Note: the PDK is modified. The flow below ran on ASAP7 with modified .lib files, in which the cells' delays, pin capacitances and power were randomly rescaled. The results are therefore not those of the original ASAP7. The other PDK files (.lef, .gds, wire RC) are unchanged.

===== src/rtl/parking_controller.sv =====
// Six-bay car park sequencer: lowest-free-bay allocation on entry,
// per-bay entry timestamps and iterative hourly fee on exit.
module parking_controller #(
    parameter int NUM_SLOTS = 6,
    parameter int TIME_W    = 11,
    parameter int FEE_W     = 11,
    parameter int RATE      = 10,
    parameter int MIN_HOUR  = 60
) (
    input  logic                 clk,
    input  logic                 rst_n,
    input  logic [TIME_W-1:0]    timer,
    input  logic                 in_req,
    input  logic                 out_req,
    input  logic [3:0]           out_slot,
    output logic                 busy,
    output logic                 done,
    output logic                 err,
    output logic [3:0]           slot_id,
    output logic [FEE_W-1:0]     fee,
    output logic [NUM_SLOTS-1:0] occupied,
    output logic                 full
);
    localparam int AW = TIME_W + 4;

    typedef enum logic [2:0] {
        IDLE,
        ALLOC,
        CAP,
        DIV,
        DONE
    } state_t;

    state_t            state;
    state_t            state_n;
    logic [TIME_W-1:0] stamp [NUM_SLOTS];
    logic [AW-1:0]     rem;
    logic [AW-1:0]     hrs;
    logic [3:0]        sel;
    logic [3:0]        free_id;
    logic              slot_ok;
    logic [TIME_W-1:0] sel_stamp;
    logic [AW-1:0]     u;
    logic [AW-1:0]     fee_raw;
    logic [FEE_W-1:0]  fee_sat;
    logic              hour_left;

    assign full      = &occupied;
    assign busy      = (state != IDLE);
    assign done      = (state == DONE);
    assign hour_left = (rem >= AW'(MIN_HOUR));

    // Scan from the top so the lowest free bay wins.
    always_comb begin
        free_id = '0;
        for (int i = NUM_SLOTS - 1; i >= 0; i--) begin
            if (!occupied[i]) free_id = 4'(i + 1);
        end
    end

    always_comb begin
        slot_ok   = 1'b0;
        sel_stamp = '0;
        for (int i = 0; i < NUM_SLOTS; i++) begin
            if (sel == 4'(i + 1)) begin
                slot_ok   = occupied[i];
                sel_stamp = stamp[i];
            end
        end
    end

    // Elapsed minutes modulo the timer width, so a wrapped timer is handled.
    assign u = AW'(TIME_W'(timer - sel_stamp));

    always_comb begin
        fee_raw = AW'(RATE) * (hrs + AW'(rem != '0));
        fee_sat = (fee_raw > AW'({FEE_W{1'b1}})) ? '1 : FEE_W'(fee_raw);
    end

    always_comb begin
        state_n = state;
        unique case (state)
            IDLE: begin
                if (out_req)     state_n = CAP;
                else if (in_req) state_n = ALLOC;
            end
            ALLOC: state_n = DONE;
            CAP:   state_n = slot_ok ? DIV : DONE;
            DIV:   state_n = hour_left ? DIV : DONE;
            DONE:  state_n = IDLE;
            default: state_n = IDLE;
        endcase
    end

    always_ff @(posedge clk or negedge rst_n) begin
        if (!rst_n) state <= IDLE;
        else        state <= state_n;
    end

    always_ff @(posedge clk or negedge rst_n) begin
        if (!rst_n) begin
            err      <= 1'b0;
            slot_id  <= '0;
            fee      <= '0;
            occupied <= '0;
            rem      <= '0;
            hrs      <= '0;
            sel      <= '0;
            for (int i = 0; i < NUM_SLOTS; i++) stamp[i] <= '0;
        end else begin
            unique case (state)
                IDLE: begin
                    if (out_req) sel <= out_slot;
                end
                ALLOC: begin
                    fee <= '0;
                    if (full) begin
                        err     <= 1'b1;
                        slot_id <= '0;
                    end else begin
                        err     <= 1'b0;
                        slot_id <= free_id;
                        for (int i = 0; i < NUM_SLOTS; i++) begin
                            if (free_id == 4'(i + 1)) begin
                                stamp[i]    <= timer;
                                occupied[i] <= 1'b1;
                            end
                        end
                    end
                end
                CAP: begin
                    if (!slot_ok) begin
                        err     <= 1'b1;
                        slot_id <= '0;
                        fee     <= '0;
                    end else begin
                        rem <= u;
                        hrs <= '0;
                    end
                end
                DIV: begin
                    if (hour_left) begin
                        rem <= rem - AW'(MIN_HOUR);
                        hrs <= hrs + 1'b1;
                    end else begin
                        fee     <= fee_sat;
                        slot_id <= sel;
                        err     <= 1'b0;
                        for (int i = 0; i < NUM_SLOTS; i++) begin
                            if (sel == 4'(i + 1)) occupied[i] <= 1'b0;
                        end
                    end
                end
                DONE: ;
                default: ;
            endcase
        end
    end
endmodule


===== config.mk =====
export PLATFORM = asap7
export DESIGN_NAME = parking_controller
export DESIGN_NICKNAME = d
export VERILOG_FILES = /design/src/rtl/parking_controller.sv
export SDC_FILE = /design/constraint.sdc
export NUM_CORES = 1
export LEC_CHECK = 0
export ABC_AREA = 1
export BUFFER_PORTS_ARGS = -buffer_cell BUFx2_ASAP7_75t_R
export CORE_MARGIN = 0.75
export CORE_UTILIZATION = 56
export CORNER = TC
export CTS_CLUSTER_DIAMETER = 5
export DETAILED_ROUTE_END_ITERATION = 6
export PLACE_DENSITY = 0.79
export SLEW_MARGIN = 25
export SYNTH_ARGS = -nofsm -noshare
export SYNTH_HDL_FRONTEND = slang
export SYNTH_SLANG_ARGS = --single-unit
export TC_NLDM_LIB_FILES = /design/modified/asap7sc7p5t_AO_RVT_TT_nldm_211120.lib /design/modified/asap7sc7p5t_INVBUF_RVT_TT_nldm_220122.lib /design/modified/asap7sc7p5t_OA_RVT_TT_nldm_211120.lib /design/modified/asap7sc7p5t_SIMPLE_RVT_TT_nldm_211120.lib /design/modified/asap7sc7p5t_SEQ_RVT_TT_nldm_220123.lib

===== constraint.sdc =====
# times in ps, capacitances in fF
create_clock -name clk -period 290 [get_ports clk]
set_input_delay 14.5 -clock clk [delete_from_list [all_inputs] [get_ports clk]]
set_output_delay 14.5 -clock clk [all_outputs]
set_load 0.5 [all_outputs]

===== asap7_excerpts/config.mk =====
# Some lines of asap7/config.mk
# A value set with ?= is a default, which the design's own settings replace.
export DONT_USE_CELLS          = *x1p*_ASAP7* *xp*_ASAP7*
export DONT_USE_CELLS          += SDF* ICG*
export IO_PLACER_H             ?= M4
export IO_PLACER_V             ?= M5
export MIN_ROUTING_LAYER       ?= M2
export MIN_CLK_ROUTING_LAYER   ?= M4
export MAX_ROUTING_LAYER       ?= M7

===== asap7_excerpts/tech.lef =====
# Some lines of asap7/lef/asap7_tech_1x_201209.lef
LAYER M1
  TYPE ROUTING ;
  DIRECTION VERTICAL ;
  PITCH 0.036 ;
  WIDTH 0.018 ;
END M1
LAYER M2
  TYPE ROUTING ;
  DIRECTION HORIZONTAL ;
  WIDTH 0.018 ;
  PITCH 0.045 0.036 ;
END M2
LAYER M3
  TYPE ROUTING ;
  DIRECTION VERTICAL ;
  PITCH 0.036 ;
  WIDTH 0.018 ;
END M3
LAYER M4
  TYPE ROUTING ;
  DIRECTION HORIZONTAL ;
  PITCH 0.048 ;
  WIDTH 0.024 ;
END M4
LAYER M5
  TYPE ROUTING ;
  DIRECTION VERTICAL ;
  PITCH 0.048 ;
  WIDTH 0.024 ;
END M5
LAYER M6
  TYPE ROUTING ;
  DIRECTION HORIZONTAL ;
  PITCH 0.064 ;
  WIDTH 0.032 ;
END M6
LAYER M7
  TYPE ROUTING ;
  DIRECTION VERTICAL ;
  PITCH 0.064 ;
  WIDTH 0.032 ;
  TYPE ROUTING ;
  DIRECTION VERTICAL ;
END M7
# Some lines of asap7/lef/asap7sc7p5t_28_R_1x_220121a.lef
SITE asap7sc7p5t
  CLASS CORE ;
  SIZE 0.054 BY 0.270 ;
END asap7sc7p5t

===== asap7_excerpts/setRC.tcl =====
# Some lines of asap7/setRC.tcl
# Resistance in kohm and capacitance in fF, per um of wire. Final timing uses extracted values instead.
set_layer_rc -layer M2 -resistance 4.62311E-02 -capacitance 1.84542E-01
set_layer_rc -layer M3 -resistance 3.63251E-02 -capacitance 1.53955E-01
set_layer_rc -layer M4 -resistance 2.03083E-02 -capacitance 1.89434E-01
set_layer_rc -layer M5 -resistance 1.93005E-02 -capacitance 1.71593E-01
set_layer_rc -layer M6 -resistance 1.18619E-02 -capacitance 1.76146E-01
set_layer_rc -layer M7 -resistance 1.25311E-02 -capacitance 1.47030E-01
set_wire_rc -signal -resistance 3.23151E-02 -capacitance 1.73323E-01
set_wire_rc -clock -resistance 5.13971E-02 -capacitance 1.44549E-01

===== asap7_excerpts/modified/cells.lib =====
/* modified .lib (not the original values) */
/* Excerpt of the modified library that the flow read. It holds, for a selection of cell families,
   the type with the most total area after synthesis of the first run. Some cells of the worst setup
   path after synthesis of the first run are included. Some of that path's arcs have their delay
   table, with only the index points near the path's slews and loads. Of an arc's conditions, only
   those that set its delay on the path are kept. Further tables are examples, with their first few
   index points only. Units and nominal conditions, the same in each file, are given once. Other
   cells, attributes and tables are omitted. */
/* /design/modified/asap7sc7p5t_AO_RVT_TT_nldm_211120.lib (modified) */
library (asap7sc7p5t_AO_RVT_TT_nldm_211120) {
  delay_model : table_lookup;
  capacitive_load_unit (1,ff);
  leakage_power_unit : "1pW";
  time_unit : "1ps";
  voltage_unit : "1V";
  nom_voltage : 0.7;
  lu_table_template (delay_template_7x7_x1) {
    variable_1 : input_net_transition;
    variable_2 : total_output_net_capacitance;
  }
  power_lut_template (power_template_7x7_x1) {
    variable_1 : input_transition_time;
    variable_2 : total_output_net_capacitance;
  }
  cell (AO21x1_ASAP7_75t_R) {
    area : 0.08748;
    leakage_power () {
      value : 121.333;
    }
    pin (Y) {
      direction : output;
      function : "(A1 * A2) + (B)";
      internal_power () {
        related_pin : "B";
        when : "(!A1 * !A2)";
        rise_power (power_template_7x7_x1) {
          index_1 ("5, 10");
          index_2 ("0.72, 1.44, 2.88");
          values ( \
            "0.155651, 0.161894, 0.167005", \
            "0.149244, 0.155135, 0.160434" \
          );
        }
      }
    }
    pin (A1) {
      direction : input;
      capacitance : 0.633868;
      rise_capacitance : 0.633868;
      fall_capacitance : 0.624126;
    }
    pin (A2) {
      direction : input;
      capacitance : 0.649823;
      rise_capacitance : 0.649823;
      fall_capacitance : 0.649355;
    }
    pin (B) {
      direction : input;
      capacitance : 0.65064;
      rise_capacitance : 0.643541;
      fall_capacitance : 0.65064;
    }
  }
  cell (AOI21x1_ASAP7_75t_R) {
    area : 0.11664;
    pin (Y) {
      direction : output;
      function : "(!A1 * !B) + (!A2 * !B)";
      timing () {
        related_pin : "A2";
        timing_sense : negative_unate;
        timing_type : combinational;
        cell_rise (delay_template_7x7_x1) {
          index_1 ("10, 20, 40");
          index_2 ("1.44, 2.88");
          values ( \
            "9.85232, 13.6658", \
            "11.6754, 15.5157", \
            "14.5221, 18.9304" \
          );
        }
      }
    }
    pin (A1) {
      direction : input;
      capacitance : 1.26827;
      rise_capacitance : 1.25267;
      fall_capacitance : 1.26827;
    }
    pin (A2) {
      direction : input;
      capacitance : 1.09815;
      rise_capacitance : 1.09815;
      fall_capacitance : 1.09721;
    }
    pin (B) {
      direction : input;
      capacitance : 1.29318;
      rise_capacitance : 1.29318;
      fall_capacitance : 1.29094;
    }
  }
}
/* /design/modified/asap7sc7p5t_INVBUF_RVT_TT_nldm_220122.lib (modified) */
library (asap7sc7p5t_INVBUF_RVT_TT_nldm_211120) {
  lu_table_template (delay_template_7x7_x1) {
    variable_1 : input_net_transition;
    variable_2 : total_output_net_capacitance;
  }
  cell (BUFx2_ASAP7_75t_R) {
    area : 0.0729;
    leakage_power () {
      value : 90.0412;
    }
    pin (Y) {
      direction : output;
      function : "A";
      timing () {
        related_pin : "A";
        timing_sense : positive_unate;
        timing_type : combinational;
        cell_rise (delay_template_7x7_x1) {
          index_1 ("5, 10");
          index_2 ("2.88, 5.76, 11.52");
          values ( \
            "13.9364, 18.0482, 25.9202", \
            "15.1118, 19.299, 27.1241" \
          );
        }
      }
    }
    pin (A) {
      direction : input;
      capacitance : 0.560993;
      rise_capacitance : 0.560993;
      fall_capacitance : 0.560941;
    }
  }
  cell (INVx1_ASAP7_75t_R) {
    area : 0.04374;
    leakage_power () {
      value : 48.0893;
    }
    pin (Y) {
      direction : output;
      function : "!A";
      timing () {
        related_pin : "A";
        timing_sense : negative_unate;
        timing_type : combinational;
        cell_fall (delay_template_7x7_x1) {
          index_1 ("10, 20, 40");
          index_2 ("1.44, 2.88, 5.76");
          values ( \
            "9.34683, 13.6499, 22.2173", \
            "12.3044, 16.9296, 25.4812", \
            "16.3968, 22.6165, 32.2451" \
          );
        }
      }
    }
    pin (A) {
      direction : input;
      capacitance : 0.657124;
      rise_capacitance : 0.657124;
      fall_capacitance : 0.656826;
    }
  }
}
/* /design/modified/asap7sc7p5t_OA_RVT_TT_nldm_211120.lib (modified) */
library (asap7sc7p5t_OA_RVT_TT_nldm_211120) {
  lu_table_template (delay_template_7x7_x1) {
    variable_1 : input_net_transition;
    variable_2 : total_output_net_capacitance;
  }
  cell (OAI21x1_ASAP7_75t_R) {
    area : 0.11664;
    leakage_power () {
      value : 93.857;
    }
    pin (Y) {
      direction : output;
      function : "(!A1 * !A2) + (!B)";
      timing () {
        related_pin : "A2";
        timing_sense : negative_unate;
        timing_type : combinational;
        cell_rise (delay_template_7x7_x1) {
          index_1 ("5, 10");
          index_2 ("0.72, 1.44");
          values ( \
            "6.50929, 8.29603", \
            "7.36527, 9.15699" \
          );
        }
      }
    }
    pin (A1) {
      direction : input;
      capacitance : 1.1124;
      rise_capacitance : 1.1124;
      fall_capacitance : 1.09705;
    }
    pin (A2) {
      direction : input;
      capacitance : 0.952497;
      rise_capacitance : 0.952497;
      fall_capacitance : 0.952422;
    }
    pin (B) {
      direction : input;
      capacitance : 1.25069;
      rise_capacitance : 1.24855;
      fall_capacitance : 1.25069;
    }
  }
}
/* /design/modified/asap7sc7p5t_SIMPLE_RVT_TT_nldm_211120.lib (modified) */
library (asap7sc7p5t_SIMPLE_RVT_TT_nldm_211120) {
  lu_table_template (delay_template_7x7_x1) {
    variable_1 : input_net_transition;
    variable_2 : total_output_net_capacitance;
  }
  power_lut_template (power_template_7x7_x1) {
    variable_1 : input_transition_time;
    variable_2 : total_output_net_capacitance;
  }
  cell (AND2x2_ASAP7_75t_R) {
    area : 0.08748;
    leakage_power () {
      value : 76.3909;
    }
    pin (Y) {
      direction : output;
      function : "(A * B)";
      timing () {
        related_pin : "B";
        timing_sense : positive_unate;
        timing_type : combinational;
        cell_rise (delay_template_7x7_x1) {
          index_1 ("5, 10, 20, 40, 80");
          index_2 ("1.44, 2.88");
          values ( \
            "10.8569, 12.8798", \
            "11.7835, 13.8025", \
            "13.4905, 15.4946", \
            "16.3439, 18.3971", \
            "20.1182, 22.1936" \
          );
        }
      }
      internal_power () {
        related_pin : "B";
        rise_power (power_template_7x7_x1) {
          index_1 ("5, 10, 20");
          index_2 ("1.44, 2.88");
          values ( \
            "0.260895, 0.272706", \
            "0.255855, 0.267537", \
            "0.246778, 0.253558" \
          );
        }
      }
    }
    pin (A) {
      direction : input;
      capacitance : 0.434993;
      rise_capacitance : 0.434993;
      fall_capacitance : 0.423093;
    }
    pin (B) {
      direction : input;
      capacitance : 0.47369;
      rise_capacitance : 0.473422;
      fall_capacitance : 0.47369;
    }
  }
  cell (FAx1_ASAP7_75t_R) {
    area : 0.20412;
    leakage_power () {
      value : 110.338;
    }
    pin (CON) {
      direction : output;
      function : "(!A * !B) + (!A * !CI) + (!B * !CI)";
      timing () {
        related_pin : "CI";
        timing_sense : negative_unate;
        timing_type : combinational;
        when : "(A * !B)";
        cell_fall (delay_template_7x7_x1) {
          index_1 ("5, 10, 20, 40");
          index_2 ("0.72, 1.44");
          values ( \
            "10.305, 13.4252", \
            "11.5201, 14.6495", \
            "13.7863, 16.9353", \
            "17.8424, 21.6656" \
          );
        }
      }
    }
    pin (SN) {
      direction : output;
      function : "(A * B * !CI) + (A * !B * CI) + (!A * B * CI) + (!A * !B * !CI)";
    }
    pin (A) {
      direction : input;
      capacitance : 2.30197;
      rise_capacitance : 2.29735;
      fall_capacitance : 2.30197;
    }
    pin (B) {
      direction : input;
      capacitance : 2.51585;
      rise_capacitance : 2.51478;
      fall_capacitance : 2.51585;
    }
    pin (CI) {
      direction : input;
      capacitance : 1.88302;
      rise_capacitance : 1.8803;
      fall_capacitance : 1.88302;
    }
  }
  cell (NAND2x1_ASAP7_75t_R) {
    area : 0.08748;
    leakage_power () {
      value : 82.112;
    }
    pin (Y) {
      direction : output;
      function : "(!A) + (!B)";
      timing () {
        related_pin : "A";
        timing_sense : negative_unate;
        timing_type : combinational;
        cell_fall (delay_template_7x7_x1) {
          index_1 ("10, 20");
          index_2 ("1.44, 2.88");
          values ( \
            "8.20545, 11.331", \
            "9.85567, 13.1908" \
          );
        }
      }
    }
    pin (A) {
      direction : input;
      capacitance : 0.881263;
      rise_capacitance : 0.881263;
      fall_capacitance : 0.849034;
    }
    pin (B) {
      direction : input;
      capacitance : 0.881395;
      rise_capacitance : 0.88007;
      fall_capacitance : 0.881395;
    }
  }
  cell (NOR2x1_ASAP7_75t_R) {
    area : 0.08748;
    leakage_power () {
      value : 54.9821;
    }
    pin (Y) {
      direction : output;
      function : "(!A * !B)";
      timing () {
        related_pin : "B";
        timing_sense : negative_unate;
        timing_type : combinational;
        cell_rise (delay_template_7x7_x1) {
          index_1 ("5, 10, 20");
          index_2 ("1.44, 2.88, 5.76");
          values ( \
            "10.6048, 16.0243, 26.6429", \
            "12.0929, 17.4538, 28.1274", \
            "15.0339, 20.5419, 31.2519" \
          );
        }
      }
    }
    pin (A) {
      direction : input;
      capacitance : 0.911238;
      rise_capacitance : 0.877006;
      fall_capacitance : 0.911238;
    }
    pin (B) {
      direction : input;
      capacitance : 0.925634;
      rise_capacitance : 0.925634;
      fall_capacitance : 0.923386;
    }
  }
  cell (OR2x2_ASAP7_75t_R) {
    area : 0.08748;
    pin (Y) {
      direction : output;
      function : "(A) + (B)";
      timing () {
        related_pin : "B";
        timing_sense : positive_unate;
        timing_type : combinational;
        cell_rise (delay_template_7x7_x1) {
          index_1 ("5, 10");
          index_2 ("1.44, 2.88, 5.76");
          values ( \
            "9.29916, 11.0656, 14.2302", \
            "10.1826, 11.9801, 15.1414" \
          );
        }
      }
    }
    pin (A) {
      direction : input;
      capacitance : 0.562456;
      rise_capacitance : 0.549958;
      fall_capacitance : 0.562456;
    }
    pin (B) {
      direction : input;
      capacitance : 0.578048;
      rise_capacitance : 0.578048;
      fall_capacitance : 0.57671;
    }
  }
  cell (OR3x1_ASAP7_75t_R) {
    area : 0.08748;
    leakage_power () {
      value : 49.3933;
    }
    pin (Y) {
      direction : output;
      function : "(A) + (B) + (C)";
    }
    pin (A) {
      direction : input;
      capacitance : 0.656575;
      rise_capacitance : 0.656575;
      fall_capacitance : 0.654247;
    }
    pin (B) {
      direction : input;
      capacitance : 0.613899;
      rise_capacitance : 0.601335;
      fall_capacitance : 0.613899;
    }
    pin (C) {
      direction : input;
      capacitance : 0.614216;
      rise_capacitance : 0.60048;
      fall_capacitance : 0.614216;
    }
  }
  cell (TIEHIx1_ASAP7_75t_R) {
    area : 0.04374;
    leakage_power () {
      value : 0.657625;
    }
    pin (H) {
      direction : output;
      function : "1";
    }
  }
  cell (XOR2x2_ASAP7_75t_R) {
    area : 0.16038;
    leakage_power () {
      value : 212.973;
    }
    pin (Y) {
      direction : output;
      function : "(A * !B) + (!A * B)";
      timing () {
        related_pin : "A";
        timing_sense : positive_unate;
        timing_type : combinational;
        when : "!B";
        cell_fall (delay_template_7x7_x1) {
          index_1 ("5, 10");
          index_2 ("1.44, 2.88");
          values ( \
            "17.5379, 19.9689", \
            "18.4678, 20.8958" \
          );
        }
      }
    }
    pin (A) {
      direction : input;
      capacitance : 0.84717;
      rise_capacitance : 0.772015;
      fall_capacitance : 0.84717;
    }
    pin (B) {
      direction : input;
      capacitance : 0.894269;
      rise_capacitance : 0.894269;
      fall_capacitance : 0.88719;
    }
  }
}
/* /design/modified/asap7sc7p5t_SEQ_RVT_TT_nldm_220123.lib (modified) */
library (asap7sc7p5t_SEQ_RVT_TT_nldm_220123) {
  lu_table_template (delay_template_7x7) {
    variable_1 : input_net_transition;
    variable_2 : total_output_net_capacitance;
  }
  power_lut_template (passive_power_template_7x1) {
    variable_1 : input_transition_time;
  }
  cell (DFFASRHQNx1_ASAP7_75t_R) {
    area : 0.37908;
    leakage_power () {
      value : 158.705;
    }
    pin (QN) {
      direction : output;
      function : "IQN";
      timing () {
        related_pin : "CLK";
        timing_sense : non_unate;
        timing_type : rising_edge;
        cell_fall (delay_template_7x7) {
          index_1 ("5, 10");
          index_2 ("1.44, 2.88, 5.76");
          values ( \
            "35.4611, 41.0018, 49.1936", \
            "36.5133, 42.0567, 50.2484" \
          );
        }
      }
    }
    pin (CLK) {
      direction : input;
      capacitance : 0.499931;
      rise_capacitance : 0.499931;
      fall_capacitance : 0.497984;
      internal_power () {
        when : "(!D * !RESETN * !SETN * !QN)";
        rise_power (passive_power_template_7x1) {
          index_1 ("5, 10, 20");
          values ( \
            "0.411202, 0.406726, 0.399211" \
          );
        }
      }
    }
    pin (D) {
      direction : input;
      capacitance : 0.606613;
      rise_capacitance : 0.606613;
      fall_capacitance : 0.603455;
    }
    pin (RESETN) {
      direction : input;
      capacitance : 0.798973;
      rise_capacitance : 0.798973;
      fall_capacitance : 0.79631;
    }
    pin (SETN) {
      direction : input;
      capacitance : 1.16581;
      rise_capacitance : 1.16342;
      fall_capacitance : 1.16581;
    }
    ff (IQN,IQNN) {
      clear : "!SETN";
      clocked_on : "CLK";
      next_state : "!D";
      preset : "!RESETN";
    }
  }
}

(results with the modified .lib)
# The excerpt's cells in the synthesized netlist of the first run
# synth_cell_usage
lib_cell,n,area_um2
DFFASRHQNx1,124,47.006
AND2x2,112,9.798
AO21x1,109,9.535
NAND2x1,76,6.648
NOR2x1,70,6.124
OAI21x1,52,6.065
INVx1,137,5.992
XOR2x2,30,4.811
AOI21x1,28,3.266
OR3x1,28,2.449
BUFx2,33,2.406
OR2x2,10,0.875
FAx1,3,0.612
TIEHIx1,1,0.044
types not in the excerpt (25),166,19.829
all cells,979,125.461

# Cell delays on the worst setup path before layout of the first run
# OpenSTA, ideal clock, no wires.
# synth_path_start
path_type,register -> register
launch_clk_at_ps,0.0
# synth_arcs
lib_cell,arc,edges,input_transition_ps,fanout,load_cap_fF,cell_delay_ps
DFFASRHQNx1,CLK -> QN,rise -> fall,0.0,3,2.19,37.3
INVx1,A -> Y,fall -> rise,20.2,7,3.77,22.8
AND3x1,B -> Y,rise -> rise,33.6,1,0.56,15.8
BUFx2,A -> Y,rise -> rise,6.7,9,8.77,22.6
INVx1,A -> Y,rise -> fall,28.5,6,4.58,24.7
AND2x2,A -> Y,fall -> fall,32.5,2,1.88,17.1
NOR2x1,B -> Y,fall -> rise,6.7,2,2.99,16.9
AND2x2,B -> Y,rise -> rise,28.6,1,0.58,13.5
OR2x2,B -> Y,rise -> rise,4.8,1,0.95,8.7
OAI21x1,A2 -> Y,rise -> fall,4.8,2,1.61,6.6
INVx1,A -> Y,fall -> rise,10.9,1,1.88,12.6
FAx1,CI -> CON,rise -> fall,17.8,1,0.66,13.0
INVx1,A -> Y,fall -> rise,20.0,2,1.47,14.2
NAND2x1,A -> Y,rise -> fall,16.5,2,1.60,9.7
AOI21x1,A2 -> Y,fall -> rise,11.0,2,1.96,11.4
AOI21x1,A2 -> Y,rise -> fall,17.4,2,1.40,8.6
OA21x2,A1 -> Y,fall -> fall,10.5,1,0.85,15.0
XOR2x2,A -> Y,fall -> fall,5.9,1,0.95,16.9
OAI21x1,A2 -> Y,fall -> rise,6.9,1,0.47,6.2
AND2x2,B -> Y,rise -> rise,9.2,1,0.61,10.5
# synth_path_end
arrival_ps,303.9
required_time_ps,278.9
path_slack_ps,-24.9

(results with the modified .lib)
==> out/metrics.cfg, run 1 <==
[run_status]
status=finished with violations
violations=negative setup slack

[yosys]
synth_seq_area_share=0.375
syn_area_per_cell_um2=0.128
synth_comb_area_leader=simple AND/OR/NAND/NOR gates
synth_top_area_cell=DFFASRHQNx1
netlist_top_cells_area=DFFASRHQNx1 37%, AND2x2 7.8%, AO21x1 7.6%
synth_simple_gate_area_frac=0.268
ys.flop_type=DFFASRHQNx1
synth_area_um2=125
synth_top_area_share=0.375
synth_fa_ha_area_frac=0.00488
async_reset_ff_frac=1.00
synthXorXnorAreaFrac=0.0489
yosysWarnings=1
synth_seq_cells=124
ys_types=39
synth-compound-area-share=0.233
syn_inst=979

[critical_path]
rrSetupSlack_ps=-2
path_class=reg -> reg
cp_max_fo=3
cp-start-kind=register
crit_arrival_ps=335
end_kind=register
worst_ep_required_time_ps=333
crit_chain=INVx2 > NAND2x2 > OR3x1 > OA22x2 > NAND2x2 > NOR2x2 > AND2x2 > OR2x2 > OAI21x1 > INVx2 > FAx1 > INVx1 > NAND2x1 > AOI21x1 > AOI21x1 > OA21x2 > XOR2x2 > OAI21x1 > AND2x2
path_delay_family=simple AND/OR/NAND/NOR gates
crit_buf_inv=3
slowest_stage=DFFASRHQNx1
slowest_delay_ps=43

[place]
dpl-instance-area_um2=142
dp_hpwl_um=1900
place.gp.congestion=0.588
place_worst_setup_slack_ps=-0.674
port_buffers=43

[sta]
skew_ps=4.90
relSlewSlack=0.543
finalHoldViolCount=0
max_freq_ghz=3.43
fin_crit_sh=1.01
rsz0062_at_grt=true
timing.final.crit_period_ps=292
worst_pin_slew_ps=146
setup_ws_ps=-1.80
drv_slew=0
setup_viol=1

[clock_tree]
cts_buffers=17
clkSinkCount=124
clock_path_buffers=2
cts_max_level=4
worstSkewPairLatency_ps=58
clockRootBuffer=BUFx4
clk_pin_slew_worst_paths_ps=14
cts_tree=done

[global_route]
track_usage=0.125
grt_max_degree=58
grt_pass1_wl_um=4350
grt-ovfl-total=0
grt_pass1_vias=9117

[drt]
drc=0
dr_total_vias=9579
drt_iter0_drc=258
detail_route.wirelength_um=2640
routedWlPerCell_um=1.90
via_per_inst=6.88
antenna_left=0
dr.pass1.iters=4

[job]
max_cap_violations=0

[finish]
drive_gt1_frac=0.349
areaGrowthSynthToFinish_pct=22.4
final_cell_mix=127 x INVx1, 124 x DFFASRHQNx1, 124 x TIEHIx1
nets=1291
design_area_um2=154
antennaDiodeCount=0
mostFrequentLayoutCell=INVx1

[power]
pwr_density_cell_nw_per_um2=21800
leakagePower_nw=93.1
ir_drop_mv=8.07

[die]
fp.dieH_um=16.5
die_x_um=16.5
io_pins=44
core-area_um2=222
rows=55
start_util=0.565
dieArea_um2=271

[min_path]
hold_path_class=in -> reg

routing by layer:
metal,up-vias,track usage,wire length [um]
M2,5218,0.275,861
M5,0,0.0170,38
M6,0,0,0
M1,3672,-,-
M3,628,0.286,1470
M4,61,0.0236,267
M7,-,0,0
logic make-up (layout without fill, tap and decap cells):
kind of cell | after synthesis | after routing
buffers and inverters | 177 | 357
other | 1 | 124
AO/OA/AOI/OAI | 268 | 268
XOR/XNOR | 38 | 38
AND/OR/NAND/NOR | 368 | 368
adder cells (fa/ha/maj) | 3 | 3
flip-flops | 124 | 124
layout make-up:
cell class	instances	area [um^2]
inverters	144	6.56
multi-input cells	677	70.1
flip-flops and latches	124	47.0
clock inverters	14	2.81
fillers	1141	68.6
repair buffers	181	14.9
clock buffers	18	3.48
well taps	110	3.21
tie cells	124	5.42
metrics by stage:
stage               cells  total power [mW]  setup TNS, ps   util  hold WS, ps
floorplan            1102              2.23          -4.03      -         1.59
global placement     1301              2.55              0  0.641         32.4
detailed placement   1301              2.56          -1.35  0.641         31.8
CTS                  1383              3.32        -0.0773  0.687        0.790
global route         1392              3.44          -80.3  0.691        0.366
finish               1392              3.35          -1.80  0.691         3.05
power by group:
group	switching [mW]	internal [mW]	leakage [nW]	total, mW
Combinational	0.671	0.932	77.3	1.60
Clock	0.276	0.427	5.23	0.703
Sequential	0.0997	0.947	10.6	1.05
timing repair:
action / CTS / global route
endpoints found under the setup margin: 9 / 14
pin swaps: 14 / 3
hold endpoints to repair: 111 / 9
hold buffers: 46 / 1
setup buffers: 4 / 8
gates resized for setup: 9 / 4
worst register-to-register path, stage by stage (launching register included):
cell         delay [ps]
DFFASRHQNx1          43
INVx2                14
NAND2x2               9
OR3x1                20
OA22x2               18
NAND2x2              10
NOR2x2               11
AND2x2               11
OR2x2                11
OAI21x1              10
INVx2                 9
FAx1                 15
INVx1                15
NAND2x1              13
AOI21x1              10
AOI21x1              11
OA21x2               14
XOR2x2               17
OAI21x1               6
AND2x2               11
cell usage after synthesis (3+ instances only):
cell and number:
INVx1 137, DFFASRHQNx1 124, AND2x2 112, AO21x1 109, NAND2x1 76, NOR2x1 70, OAI21x1 52, AND3x1 42
BUFx2 33, XOR2x2 30, AOI21x1 28, OR3x1 28, AO32x1 18, AOI22x1 16, OA21x2 11, OA22x2 11
NAND2x2 10, OA211x2 10, OR2x2 10, INVx2 7, AO221x1 6, XNOR2x2 5, AND2x4 4, AND4x1 3
FAx1 3, NAND3x1 3, OAI22x1 3, XOR2x1 3
flip-flops by register name, summed over array words and instances, names as in the netlist:
name      count
rem          15
fee          11
state         3
sel           4
stamp        66
err           1
occupied      6
hrs          14
slot_id       4
path summary, 6_finish.rpt:
check	from	to	depth (start not counted)
max	sel[2]	rem[10]	19
min	timer[8]	stamp[41]	4
max reg2reg	sel[2]	rem[10]	19
min reg2reg	rem[0]	rem[0]	1
min in group asynchronous	rst_n	stamp[64]	5
max in group asynchronous	rst_n	hrs[6]	5
(Power assumes the default switching activity.)
==> run 2: changes to the inputs <==
--- a/config.mk
+++ b/config.mk
@@ -13,6 +13,7 @@
 export CTS_CLUSTER_DIAMETER = 5
 export DETAILED_ROUTE_END_ITERATION = 6
 export PLACE_DENSITY = 0.79
+export SKIP_CTS_REPAIR_TIMING = 1
 export SLEW_MARGIN = 25
 export SYNTH_ARGS = -nofsm -noshare
 export SYNTH_HDL_FRONTEND = slang
(results with the modified .lib)
==> out/metrics.cfg, run 2 (same netlist as run 1, synthesis figures left out) <==
[run_status]
status=finished with violations
violations=negative setup slack

[die]
start_util=0.565  ; unchanged
die_x_um=16.5  ; unchanged
core-area_um2=222  ; unchanged
io_pins=44  ; unchanged
fp.dieH_um=16.5  ; unchanged
rows=55  ; unchanged
dieArea_um2=271  ; unchanged

[drt]
antenna_left=0  ; unchanged
via_per_inst=6.93  ; +0.75%
dr_total_vias=9623  ; +0.46%
drt_iter0_drc=233  ; -9.7%
drc=0  ; unchanged
routedWlPerCell_um=1.89  ; about the same
detail_route.wirelength_um=2630  ; -0.34%
dr.pass1.iters=4  ; unchanged

[clock_tree]
clkSinkCount=124  ; unchanged
worstSkewPairLatency_ps=58  ; about the same
clockRootBuffer=BUFx4
cts_buffers=17  ; unchanged
clock_path_buffers=2  ; unchanged
cts_max_level=4  ; unchanged
clk_pin_slew_worst_paths_ps=15  ; about the same
cts_tree=done

[sta]
timing.final.crit_period_ps=294  ; +2.50 ps
skew_ps=4.99  ; +0.0898 ps
setup_viol=8  ; +7
setup_ws_ps=-4.30  ; -2.50 ps
rsz0062_at_grt=true
relSlewSlack=0.564  ; +0.0214
timing.hold.ws_ps=2.24  ; -0.809 ps
finalHoldViolCount=0  ; unchanged
fin_crit_sh=1.01  ; +0.00862
drv_slew=0  ; unchanged
worst_pin_slew_ps=140  ; -6.85 ps
max_freq_ghz=3.40  ; -0.85%

[finish]
fill_cells=1136  ; -0.44%
largest_reg_flops=66  ; unchanged
drive_gt1_frac=0.346  ; -0.00282
design_area_um2=153  ; -0.26%
nets=1287  ; -0.31%
areaGrowthSynthToFinish_pct=22.1
multi_input_area_um2=70.1  ; about the same
final_cell_mix=127 x INVx1, 124 x DFFASRHQNx1, 124 x TIEHIx1
regMostFlops=stamp
antennaDiodeCount=0  ; unchanged
ff_latch_area_um2=47.0  ; unchanged
mostFrequentLayoutCell=INVx1
largestRegisters=stamp: 66 flops, rem: 15 flops, hrs: 14 flops

[place]
dp_hpwl_um=1900  ; unchanged
place.gp.congestion=0.588  ; unchanged
port_buffers=43  ; unchanged
dpl-instance-area_um2=142  ; unchanged

[critical_path]
path_class=reg -> reg
worst_ep_required_time_ps=332  ; about the same
worstReg2RegStart=rem[9]
end_kind=register
cp_max_fo=8  ; +5
rrSetupSlack_ps=-4  ; -2 ps
cp-start-kind=register
reg2reg_depth=17  ; -2
regToRegEndpoint=fee[1]
crit_arrival_ps=336  ; about the same

[global_route]
grt-ovfl-total=0  ; unchanged
grt_max_degree=58  ; unchanged
track_usage=0.120  ; -0.00495
grt_pass1_wl_um=4190  ; -3.6%
grt_pass1_vias=8803  ; -3.4%

[min_path]
worstHoldStart=timer[7]
min_to=stamp[40]
worstHoldPathCells=4  ; unchanged
hold_path_class=in -> reg

[power]
leakagePower_nw=92.7  ; -0.50%
ir_drop_mv=8.01  ; -0.76%
pwr_density_cell_nw_per_um2=21900  ; about the same

[job]
max_cap_violations=0  ; unchanged

==> run 2: how the worst max path moves through the flow <==
stage,startpoint,endpoint,slack [ps],depth (start not counted)
after CTS,sel[2],rem[10],-5,19
final,rem[9],fee[1],-4,17
after floorplan,sel[2],rem[10],-4,20
after global routing,rem[9],fee[1],-15,17
after detailed placement,rem[8],fee[6],-0.7,16
after global placement,sel[2],rem[10],3,19
==> run 2: final cells by class <==
class | instances | area share
multi-input cells | 677 | 0.458
repair buffers | 177 | 0.0950
flip-flops and latches | 124 | 0.307
inverters | 144 | 0.0428
well taps | 110 | 0.0209
clock buffers | 18 | 0.0228
clock inverters | 14 | 0.0184
tie cells | 124 | 0.0354
==> run 2: worst max-delay path, stage by stage (launching register included) <==
cell         delay [ps]
DFFASRHQNx1          40
AND2x2               16
AND2x4               11
NAND2x2              11
OAI21x1               7
XOR2x2               26
INVx2                 8
NAND2x1              11
AND3x4               17
FAx1                 17
AOI21x1              15
OAI21x1               9
OAI21x1              14
AOI21x1               8
XOR2x2               19
NAND2x1              10
OAI21x1              20
NAND2x1              16
==> run 2: through the flow <==
stage | total power [mW] | utilization | TNS, ps | setup WS (ps) | std cells
after CTS | 3.27 | 0.669 | -24.7 | -5.20 | 1333
after detailed placement | 2.56 | 0.641 | -1.35 | -0.674 | 1301
after floorplan | 2.23 | - | -4.03 | -4.03 | 1102
final | 3.35 | 0.689 | -28.1 | -4.30 | 1388
after global routing | 3.44 | 0.689 | -127 | -15.4 | 1388
after global placement | 2.55 | 0.641 | 0 | 2.91 | 1301
==> run 2: layer usage <==
metal,wire (um),vias to the layer above,part of all wire,GRT usage
M1,-,3664,-,-
M2,874,5293,0.33,0.267
M3,1460,612,0.55,0.274
M4,257,50,0.098,0.0211
M5,39,2,0.015,0.0150
M6,0,2,0,0
M7,2,-,0.00076,0
==> run 2: report_power, final <==
part           internal [mW]  switching, mW
clock network          0.427          0.277
registers              0.947          0.101
logic                  0.928          0.667
==> run 3: changes to the inputs <==
--- a/config.mk
+++ b/config.mk
@@ -7,12 +7,14 @@
 export LEC_CHECK = 0
 export ABC_AREA = 1
 export BUFFER_PORTS_ARGS = -buffer_cell BUFx2_ASAP7_75t_R
+export CAP_MARGIN = 20
 export CORE_MARGIN = 0.75
-export CORE_UTILIZATION = 56
+export CORE_UTILIZATION = 57
 export CORNER = TC
+export CTS_BUF_LIST = BUFx8_ASAP7_75t_R
 export CTS_CLUSTER_DIAMETER = 5
 export DETAILED_ROUTE_END_ITERATION = 6
-export PLACE_DENSITY = 0.79
+export PLACE_DENSITY = 0.8
 export SKIP_CTS_REPAIR_TIMING = 1
 export SLEW_MARGIN = 25
 export SYNTH_ARGS = -nofsm -noshare
(results with the modified .lib)
==> out/metrics.cfg, run 3 (same netlist as run 1, synthesis figures left out) <==
[global_route]
grt_pass1_wl_um=4190  ; -0.17%
grt_max_degree=64  ; +10%
grt_pass1_vias=8802  ; -0.011%
grt-ovfl-total=0  ; unchanged
track_usage=0.121  ; +0.00130

[drt]
dr.pass1.iters=4  ; unchanged
drt_iter0_drc=279  ; +20%
dr_total_vias=9492  ; -1.4%
drc=0  ; unchanged
routedWlPerCell_um=1.91  ; +1.0%
antenna_left=0  ; unchanged
detail_route.wirelength_um=2610  ; -0.65%
via_per_inst=6.95  ; +0.30%

[finish]
fill_cells=1074  ; -5.5%
regMostFlops=stamp
ff_latch_area_um2=47.0  ; unchanged
antennaDiodeCount=0  ; unchanged
areaGrowthSynthToFinish_pct=21.6
largestRegisters=stamp: 66 flops, rem: 15 flops, hrs: 14 flops
design_area_um2=153  ; -0.35%
mostFrequentLayoutCell=INVx1
largest_reg_flops=66  ; unchanged
final_core_utilization=0.707  ; +0.0180
final_cell_mix=126 x INVx1, 124 x DFFASRHQNx1, 124 x TIEHIx1
multi_input_area_um2=70.3  ; +0.27%
drive_gt1_frac=0.337  ; -0.00934
nets=1266  ; -1.6%

[critical_path]
crit_arrival_ps=327  ; -9 ps
cp-start-kind=register
path_class=reg -> reg
cp_max_fo=4  ; -4
end_kind=register
worst_ep_required_time_ps=322  ; -10 ps

[clock_tree]
cts_tree=done
clk_pin_slew_worst_paths_ps=18  ; +3 ps
worstSkewPairLatency_ps=45  ; -13 ps
clockRootBuffer=BUFx8
clock_path_buffers=2  ; unchanged
cts_buffers=17  ; unchanged
clkSinkCount=124  ; unchanged
cts_max_level=4  ; unchanged

[sta]
relSlewSlack=0.671  ; +0.107
finalHoldViolCount=0  ; unchanged
skew_ps=5.04  ; +0.0481 ps
worst_pin_slew_ps=105  ; -34.4 ps
timing.final.crit_period_ps=296  ; +1.42 ps
setup_viol=2  ; -6
setup_ws_ps=-5.72  ; -1.42 ps
max_freq_ghz=3.38  ; -0.48%
fin_setup_tns_ps=-7.12  ; +21.0 ps
fin_crit_sh=1.02  ; +0.00490
drv_slew=0  ; unchanged
timing.hold.ws_ps=2.02  ; -0.227 ps
rsz0062_at_grt=true

[power]
clkPwrFrac=0.202  ; -0.008
p_sw_frac=0.325  ; +0.0127
p_seq_frac=0.319  ; +0.006
pwr-share-comb=0.480  ; +0.003
pwr_density_cell_nw_per_um2=21500  ; -1.5%
p_int_mw=2.22  ; -3.6%
ir_drop_mv=8.87  ; +11%
leakagePower_nw=92.0  ; -0.76%
netSwitchingPower_mw=1.07  ; +2.2%
power_mw=3.29  ; -1.8%

[min_path]
hold_path_class=in -> reg

[job]
max_cap_violations=0  ; unchanged

[die]
dieArea_um2=267  ; -1.6%
core-area_um2=216  ; -2.9%
rows=54  ; -1.8%
fp.dieH_um=16.3  ; -0.80%
die_x_um=16.3  ; -0.80%
io_pins=44  ; unchanged
start_util=0.582  ; +0.0168

[run_status]
violations=negative setup slack
status=finished with violations

[place]
port_buffers=43  ; unchanged
dpl-instance-area_um2=142  ; -0.29%
place.gp.congestion=0.582  ; -1.1%
dp_hpwl_um=1870  ; -1.6%

[run 3: path summary, 6_finish.rpt]
check	slack, ps	end	cells past startpoint	start
worst min register to register	34	rem[0]	1	rem[0]
worst max register to register	-6	rem[10]	19	sel[2]
worst min-delay path	2	stamp[28]	3	timer[6]
worst max-delay path	-6	rem[10]	19	sel[2]
max in group asynchronous	203	stamp[6]	5	rst_n
min in group asynchronous	9	hrs[12]	4	rst_n
[run 3: critical path, stage by stage (launching register included)]
cell	delay, ps
DFFASRHQNx1	44
INVx2	14
NAND2x2	8
OR3x1	22
OA22x2	18
NAND2x2	11
NOR2x2	9
AND2x2	11
OR2x2	11
OAI21x1	10
INVx2	9
FAx1	15
INVx1	15
NAND2x1	14
AOI21x1	10
AOI21x1	10
OA21x2	14
XOR2x2	17
OAI21x1	6
AND2x2	11
[run 3: layer usage]
| layer | part of all wire | track usage | wire (um) |
|---|---|---|---|
| M5 | 0.015 | 0.0182 | 38 |
| M7 | 0 | 0 | 0 |
| M2 | 0.33 | 0.269 | 859 |
| M6 | 0 | 0 | 0 |
| M3 | 0.56 | 0.274 | 1450 |
| M4 | 0.10 | 0.0225 | 260 |
[run 3: metrics by stage]
| step | cells | setup WS (ps) |
|---|---|---|
| after floorplan | 1102 | -4.03 |
| after global placement | 1295 | 2.65 |
| after detailed placement | 1295 | -1.33 |
| after CTS | 1327 | -5.36 |
| after global routing | 1365 | -14.5 |
| final | 1365 | -5.72 |
[run 3: power by group through the flow]
stage	clock network, mW	logic (mW)	registers [mW]
6_report	0.663	1.58	1.05
5_1_grt	0.679	1.63	1.06
4_1_cts	0.662	1.50	1.05
3_5_place_dp	0	1.49	1.06
3_3_place_gp	0	1.48	1.05
2_1_floorplan	0	1.17	1.06
[run 3: cell type report]
type                       count  share of cell area
inverter                     144              0.0432
timing repair buffer         156              0.0854
multi-input combinational    677               0.461
sequential                   124               0.308
clock buffer                  17              0.0195
clock inverter                15              0.0271
tie                          124              0.0355
tap                          108              0.0206
